File: src/rtl/pifo_pkg.sv
// Shared definitions for the PIFO control shim: state encoding, width defaults
// and the usable-capacity derivation.
package pifo_pkg;

   localparam int DEF_L2_MAX_SIZE = 3;
   localparam int DEF_RANK_WIDTH  = 8;
   localparam int DEF_META_WIDTH  = 8;

   typedef enum logic {
      ST_STABLE = 1'b0,
      ST_WAIT   = 1'b1
   } pifo_state_e;

   // One slot is kept in reserve so the PIFO's log2-wide entry counter never wraps.
   function automatic int capacity(input int max_size);
      return max_size - 1;
   endfunction

endpackage

File: src/rtl/pifo_deq_ctrl.sv
// Control shim around a register-based PIFO: valid/ready enqueue, settle-aware
// dequeue into a registered output stage, never inserting and removing together.
module pifo_deq_ctrl
   import pifo_pkg::*;
#(
   parameter int L2_MAX_SIZE = DEF_L2_MAX_SIZE,
   parameter int MAX_SIZE    = 2**L2_MAX_SIZE,
   parameter int RANK_WIDTH  = DEF_RANK_WIDTH,
   parameter int META_WIDTH  = DEF_META_WIDTH
)(
   input  logic                   clk,
   input  logic                   rst,
   input  logic                   s_valid,
   output logic                   s_ready,
   input  logic [RANK_WIDTH-1:0]  s_rank,
   input  logic [META_WIDTH-1:0]  s_meta,
   output logic                   pif_insert,
   output logic                   pif_remove,
   output logic [RANK_WIDTH-1:0]  pif_rank_in,
   output logic [META_WIDTH-1:0]  pif_meta_in,
   input  logic [RANK_WIDTH-1:0]  pif_rank_out,
   input  logic [META_WIDTH-1:0]  pif_meta_out,
   input  logic                   pif_valid_out,
   output logic                   m_valid,
   input  logic                   m_ready,
   output logic [RANK_WIDTH-1:0]  m_rank,
   output logic [META_WIDTH-1:0]  m_meta,
   output logic [L2_MAX_SIZE-1:0] count,
   output logic                   full,
   output logic                   empty
);

   localparam logic [L2_MAX_SIZE-1:0] CAP = L2_MAX_SIZE'(capacity(MAX_SIZE));
   localparam logic [L2_MAX_SIZE-1:0] ONE = L2_MAX_SIZE'(1);

   pifo_state_e            state_reg, state_next;
   logic [L2_MAX_SIZE-1:0] count_reg, count_next;
   logic                   m_valid_reg, m_valid_next;
   logic [RANK_WIDTH-1:0]  m_rank_reg, m_rank_next;
   logic [META_WIDTH-1:0]  m_meta_reg, m_meta_next;

   logic full_int;
   logic empty_int;
   logic pop_go;
   logic ins_go;

   // The PIFO head is only trusted after a full cycle with no operation (STABLE).
   always_comb begin
      full_int  = (count_reg == CAP);
      empty_int = (count_reg == '0);
      pop_go    = !rst && (state_reg == ST_STABLE) && !empty_int && pif_valid_out &&
                  (!m_valid_reg || m_ready);
      ins_go    = s_valid && !full_int && !pop_go && !rst;
   end

   always_comb begin
      state_next = ST_STABLE;
      if (ins_go || pop_go) begin
         state_next = ST_WAIT;
      end
   end

   always_comb begin
      count_next   = count_reg;
      m_valid_next = m_valid_reg;
      m_rank_next  = m_rank_reg;
      m_meta_next  = m_meta_reg;
      if (ins_go) begin
         count_next = count_reg + ONE;
      end else if (pop_go) begin
         count_next = count_reg - ONE;
      end
      if (pop_go) begin
         m_valid_next = 1'b1;
         m_rank_next  = pif_rank_out;
         m_meta_next  = pif_meta_out;
      end else if (m_valid_reg && m_ready) begin
         m_valid_next = 1'b0;
      end
   end

   always_ff @(posedge clk or posedge rst) begin
      if (rst) begin
         state_reg   <= ST_WAIT;
         count_reg   <= '0;
         m_valid_reg <= 1'b0;
         m_rank_reg  <= '0;
         m_meta_reg  <= '0;
      end else begin
         state_reg   <= state_next;
         count_reg   <= count_next;
         m_valid_reg <= m_valid_next;
         m_rank_reg  <= m_rank_next;
         m_meta_reg  <= m_meta_next;
      end
   end

   assign s_ready     = !full_int && !pop_go && !rst;
   assign pif_insert  = ins_go;
   assign pif_remove  = pop_go;
   assign pif_rank_in = s_rank;
   assign pif_meta_in = s_meta;
   assign m_valid     = m_valid_reg;
   assign m_rank      = m_rank_reg;
   assign m_meta      = m_meta_reg;
   assign count       = count_reg;
   assign full        = full_int;
   assign empty       = empty_int;

endmodule
File: config.mk
export PLATFORM = ihp-sg13g2
export DESIGN_NAME = pifo_deq_ctrl
export DESIGN_NICKNAME = d
export VERILOG_FILES = /design/src/rtl/pifo_pkg.sv /design/src/rtl/pifo_deq_ctrl.sv
export SDC_FILE = /design/constraint.sdc
export NUM_CORES = 1
export LEC_CHECK = 0
export BUFFER_PORTS_ARGS = -buffer_cell sg13g2_buf_1
export CAP_MARGIN = 20
export CORE_MARGIN = 17
export CORE_UTILIZATION = 30
export CTS_CLUSTER_DIAMETER = 50
export CTS_CLUSTER_SIZE = 6
export DETAILED_ROUTE_END_ITERATION = 8
export GPL_TIMING_DRIVEN = 0
export PLACE_DENSITY = 0.71
export SLEW_MARGIN = 20
export SYNTH_ARGS = -nofsm -noshare
export SYNTH_HDL_FRONTEND = slang
export SYNTH_SLANG_ARGS = --single-unit
File: constraint.sdc
create_clock -name clk -period 0.8 [get_ports clk]
set_input_delay 0.08 -clock clk [delete_from_list [all_inputs] [get_ports clk]]
set_output_delay 0.08 -clock clk [all_outputs]
set_load 0.1 [all_outputs]
==> summary.md, run 1 <==
| Metric | Value |
|---|---|
| Max Slew Vio Count | `0` |
| Worst-Margin Slew | `0.4312 ns` |
| Area growth syn-to-layout | `54.73%` |
| Synth top area cells | `dfrbpq_1 54%, mux2_1 10%, mux2_2 6.3%` |
| Finished Layout Cells | `approximately 190` |
| Power Internal | `3.129 mW` |
| # diodes | `0` |
| WP data required | `0.72 ns` |
| Die Height | `113.9 µm` |
| Seq cells post-synth | `21` |
| Top Ports | `slightly below 80` |
| Via count | `about 880` |
| Core area | `5988 µm²` |
| Residual DRC | `0` |
| Share of layout cells above drive strength 1 | `0.3369` |
| RSZ-0062 raised after global routing | `yes` |
| Hold_ws | `0.07579 ns` |
| Area leader, netlist | `dfrbpq_1` |
| Post-synthesis sequential area ratio | `0.5369` |
| Commonest non-fill, non-tap cell in the layout | `buf_1` |
| Filler Cell Count | `369` |
| Number of global-route vias before repair | `970` |
| Cell count after placement | `167` |
| Top-area cell type share of the netlist area | `0.5369` |
| Gate Count Post-Synth | `98` |
| Layout Utilization | `0.4952` |
| Syn_nets | `135` |
| Clock Latency Late Sink | `0.19 ns` |
| Row count | `20` |
| Hold Crit Class | `in2reg` |
| DIE AREA | `~13000 µm²` |
| Post-Route WL | `4777 µm` |
| Period Utilization, post-route | `1.393` |
| Unique masters post-synth | `22` |
| Commonest non-fill, non-tap cells in the layout | `62 x buf_1, 21 x buf_2, 17 x dfrbpq_1` |
| RD Place Congestion | `0.5583` |
| Tmin final | `1.115 ns` |
| Die X-Extent | `113.9 µm` |
| Status | `finished with violations` |
| Post-DP HPWL | `3796 µm` |
| Max clock buf depth | `2` |
| Failing checks | `setup timing` |
| Routed Antenna Nets | `0` |
| Gr usage total | `0.05216` |
| Combinational cell fraction of total power | `0.547` |
| Largest net degree at the start of global routing | `9` |
| Clock sink count | `21` |
| Setup violators final | `27` |
| Pre-CTS setup slack | `-0.8758 ns` |
| Final instance area | `2965 µm²` |
| Initial Util | `0.3200` |
| Post-CTS Hold Buffers | `0` |
| Lkg Pwr | `210.4 nW` |
| TritonCTS clock tree | `built` |
| Startpoint types | `register` |
| Post-synthesis cell area | `1916 µm²` |
| Net Sw Power | `2.410 mW` |
| Number of max-fanout violations in the final report | `0` |
| Sequential share of power | `0.367` |
| Setup ws final | `-0.3147 ns` |
| Power density over the cells | `between 1500 and 2000 nW/µm²` |
| Detailed-route vias per instance | `4.701` |
| Switching Share | `0.4351` |
| Synth warn | `1` |
| FMAX | `897.1 MHz` |
| Nets | `223` |
| H-tree levels | `2` |
| Final Hold Vio Count | `0` |
| Clk root buf | `buf_4` |
| Initial DRC count | `38` |
| Max-Cap Viols | `0` |
| GRT Residual Overflow | `0` |
| Avg Cell Area, Syn | `19.55 µm²` |
| Worst Clk Skew | `0.001816 ns` |
| Post-DP Area | `2451 µm²` |
| Clock-pin slew of the registers on the worst-case setup and hold paths | `around 0.040 ns` |
| Maximum vdd drop | `8.635 mV` |
| CP Capture Type | `output pin` |
| Slew headroom | `0.8280` |
| Cts bufs inserted | `5` |
| IO Port Bufs | `61` |
| Global-route wire length before repair | `between 7000 and 8000 µm` |
| Critical Path Fanout Max | `3` |
| Tap Cells | `0` |
| Wire length per cell | `25.55 µm` |
| Initial antenna violation count | `0` |
| WS Path Type | `reg2out` |
| WP data arrival | `roughly 1 ns` |
| Clock network fraction of total power | `0.085` |
| R2R Setup Slk | `-0.30 ns` |
| Drt first pass iters | `4` |
critical path, stage by stage, from the launching register on:
cell and delay, ns:
dfrbpq_2 0.19, buf_8 0.08, buf_16 0.07, nor3_2 0.11, nor3_2 0.08, buf_8 0.09
buf_16 0.07, buf_16 0.07, buf_16 0.08
Yosys cell counts, drive strengths merged:
cell	instances
o21ai	7
inv	4
mux2	17
a22oi	1
a21o	1
nand2b	2
and4	1
nor2b	2
dfrbpq	21
nand3	3
nor3	4
nor4	1
buf	20
nand2	3
or2	1
a21oi	1
nor2	9
layer usage:
| layer | track usage | routed length (µm) |
|---|---|---|
| Metal4 | 0.001111 | 35 |
| Metal3 | 0.07399 | 1875 |
| Metal2 | 0.1418 | 2866 |
| Metal5 | 0 | 0 |
logic make-up after synthesis:
kind of cell / after synthesis / synth area share
buffers and inverters: 24 / 0.1231
flip-flops: 21 / 0.5369
AO/OA/AOI/OAI: 10 / 0.05017
AND/OR/NAND/NOR: 26 / 0.1231
multiplexers: 17 / 0.1667
what timing repair did:
item	in CTS	in global routing
gates resized for setup	52	9
pin swaps	4	5
setup buffers	10	3
setup endpoints to repair	45	29
worst paths after layout:
path                            startpoint    endpoint  cells past startpoint
max                               count[0]  pif_remove                      8
min                        pif_rank_out[6]   m_rank[6]                      2
max reg2reg                       count[0]   m_meta[0]                      9
min reg2reg                      m_rank[7]   m_rank[7]                      1
max in group asynchronous              rst   m_rank[3]                      4
min in group asynchronous              rst   m_rank[0]                      4
power by group through the flow:
stage | Sequential (mW) | Combinational (mW) | Clock [mW]
floorplan | 3.25 | 0.910 | 0
global placement | 2.04 | 2.48 | 0
detailed placement | 2.05 | 2.50 | 0
CTS | 2.04 | 3.00 | 0.497
global route | 2.07 | 3.15 | 0.543
finish | 2.03 | 3.03 | 0.473
metrics by stage:
step	TNS, ns	total power, mW
after floorplan	-16.67	4.160
final	-6.153	5.540
after detailed placement	-14.13	4.550
after CTS	-6.539	5.534
after global placement	-9.830	4.513
after global routing	-7.966	5.768
final cells by class:
class                      count  area, µm²  share of cell area
buffer                        20      223.2             0.07528
multi-input combinational     53      682.2              0.2301
clock inverter                 3      16.33            0.005508
sequential                    21       1036              0.3494
clock buffer                   5      72.58             0.02448
inverter                       4      29.03            0.009792
timing repair buffer          81      905.4              0.3054
No activity file was read; power rests on OpenSTA's default activity.
==> run 2: changes to the inputs <==
PLACE_DENSITY = 0.55   (was 0.71)
clock period = 1.2 ns   (was 0.8 ns; I/O delays follow)
==> run 2 against run 1 <==
The flow now finishes without violations; utilization decreased by 4.7 points; worst setup slack improved by 0.36 ns; via count increased by 1.1%; non-clock buffer count decreased by 7; clock skew increased by 0.0030 ns; flip-flop and latch count unchanged; clock power decreased by 30%; first-iteration DRC count increased by 16%; sequential power decreased by 33%; design area decreased by 9.5%; largest cell class is now registers; largest power group unchanged; highest routed layer unchanged.
==> summary.md, run 2 (synthesis results as in run 1) <==
| Metric | Value |
|---|---|
| Crit. Startpoint | `count[0]` |
| Worst-Margin Slew | `0.4317 ns` |
| Largest net degree at the start of global routing | `9` |
| Startpoint types | `register` |
| IO Port Bufs | `between 60 and 70` |
| Critical Path Fanout Max | `8` |
| Finished Layout Cells | `180` |
| H-tree levels | `2` |
| Setup violators final | `0` |
| Slew headroom | `0.8278` |
| RR Startpoint | `count[0]` |
| Clock-pin slew of the registers on the worst-case setup and hold paths | `around 0.05 ns` |
| Initial DRC count | `44` |
| Setup total negative slack | `0 ns` |
| Worst r2r dst | `m_rank[3]` |
| RD Place Congestion | `around 0.56` |
| Filler Cell Count | `approximately 370` |
| R2R Setup Slk | `0.11 ns` |
| Clock sink count | `21` |
| Crit path to | `pif_remove` |
| Global-route wire length before repair | `~6700 µm` |
| DIE AREA | `12980 µm²` |
| Clk root buf | `buf_4` |
| Tap Cells | `0` |
| Routed Antenna Nets | `0` |
| Final instance area | `approximately 2700 µm²` |
| Core area | `5988 µm²` |
| Power density over the cells | `1273 nW/µm²` |
| Pre-CTS setup slack | `-0.3878 ns` |
| Detailed-route vias per instance | `a little under 5` |
| Initial antenna violation count | `0` |
| GRT Residual Overflow | `0` |
| # diodes | `0` |
| Post-DP Area | `approximately 2400 µm²` |
| Post-CTS Hold Buffers | `0` |
| Setup ws final | `0.04210 ns` |
| Via count | `889` |
| Nets | `216` |
| WS Path Type | `reg2out` |
| Commonest non-fill, non-tap cells in the layout | `83 x buf_1, 17 x dfrbpq_1, 11 x mux2_1` |
| Post-Route WL | `4754 µm` |
| Area growth syn-to-layout | `39.96%` |
| TritonCTS clock tree | `built` |
| Commonest non-fill, non-tap cell in the layout | `buf_1` |
| Worst Clk Skew | `around 0.0048 ns` |
| Hold_ws | `0.1155 ns` |
| Hold Crit Class | `in2reg` |
| Period Utilization, post-route | `0.9649` |
| Tmin final | `~1.2 ns` |
| Final Hold Vio Count | `0` |
| Share of layout cells above drive strength 1 | `0.1667` |
| RSZ-0062 raised after global routing | `yes` |
| Residual DRC | `0` |
| Clock Latency Late Sink | `between 0.15 and 0.2 ns` |
| Max Slew Vio Count | `0` |
| Final Power | `3.414 mW` |
| Drt first pass iters | `2` |
| Status | `complete, no violations` |
| Post-DP HPWL | `3878 µm` |
| Die Height | `approximately 110 µm` |
| Initial Util | `0.3200` |
| Max clock buf depth | `2` |
| Wire length per cell | `26.41 µm` |
| WP data required | `1.08 ns` |
| Number of global-route vias before repair | `approximately 950` |
| Max-Cap Viols | `0` |
| Gr usage total | `0.04763` |
| FMAX | `863.6 MHz` |
| Worst r2r path cells | `8` |
| Lkg Pwr | `222.8 nW` |
| Row count | `20` |
| Cell count after placement | `166` |
| WP data arrival | `1.04 ns` |
| Cts bufs inserted | `5` |
| CP Capture Type | `output pin` |
| Layout Utilization | `0.4479` |
| Number of max-fanout violations in the final report | `0` |
| Top Ports | `78` |
| Die X-Extent | `113.9 µm` |
| Maximum vdd drop | `about 12 mV` |
[run 2: cell count changes in the layout (fill, tap and decap cells not counted), moves of 2 or more]
cell    before  now
inv_1        5    7
buf_2       21    1
buf_16       5    3
buf_8        8    3
buf_1       62   83
[run 2: final cells by class]
class / instances / area, µm² / share of cell area
Clock inverter: 3 / 16.33 / 0.006089
Sequential cell: 21 / 1036 / 0.3863
Buffer: 20 / 223.2 / 0.08322
Clock buffer: 5 / 72.58 / 0.02706
Timing Repair Buffer: 74 / 653.2 / 0.2436
Inverter: 4 / 21.77 / 0.008119
Multi-Input combinational cell: 53 / 658.6 / 0.2456
[run 2: power by group]
group	switching [mW]	total, mW	internal [mW]
Sequential	0.0837	1.35	1.26
Clock	0.168	0.329	0.161
Combinational	1.32	1.74	0.420
Total	1.57	3.41	1.85
[run 2: how the worst min path moves through the flow]
stage	start	slack (ns)	end	cells past startpoint
3_5_place_dp	m_rank[2]	0.31	m_rank[2]	1
3_3_place_gp	m_rank[5]	0.31	m_rank[5]	1
2_1_floorplan	pif_meta_out[2]	0.25	m_meta[2]	1
6_report	pif_rank_out[6]	0.12	m_rank[6]	2
4_1_cts	pif_rank_out[6]	0.11	m_rank[6]	2
5_1_grt	pif_rank_out[1]	0.11	m_rank[1]	2
[run 2: repair_timing]
| item | CTS | global route |
|---|---|---|
| endpoints found under the setup margin | 20 | 11 |
| pin swaps | 2 | 3 |
| setup buffers | 4 | 2 |
| resized for setup | 16 | 3 |
[run 2: worst max-delay path, stage by stage (launching register included)]
cell	delay, ns
dfrbpq_2	0.20
buf_8	0.07
nor3_2	0.16
nor3_2	0.09
buf_8	0.09
buf_16	0.08
buf_16	0.07
buf_16	0.08
[run 2: routing by layer]
layer	GRT usage	wire length, µm	share of wire
Metal5	0	0	0
Metal4	0	7	0.0015
Metal2	0.1203	2486	0.52
Metal3	0.07541	2260	0.48
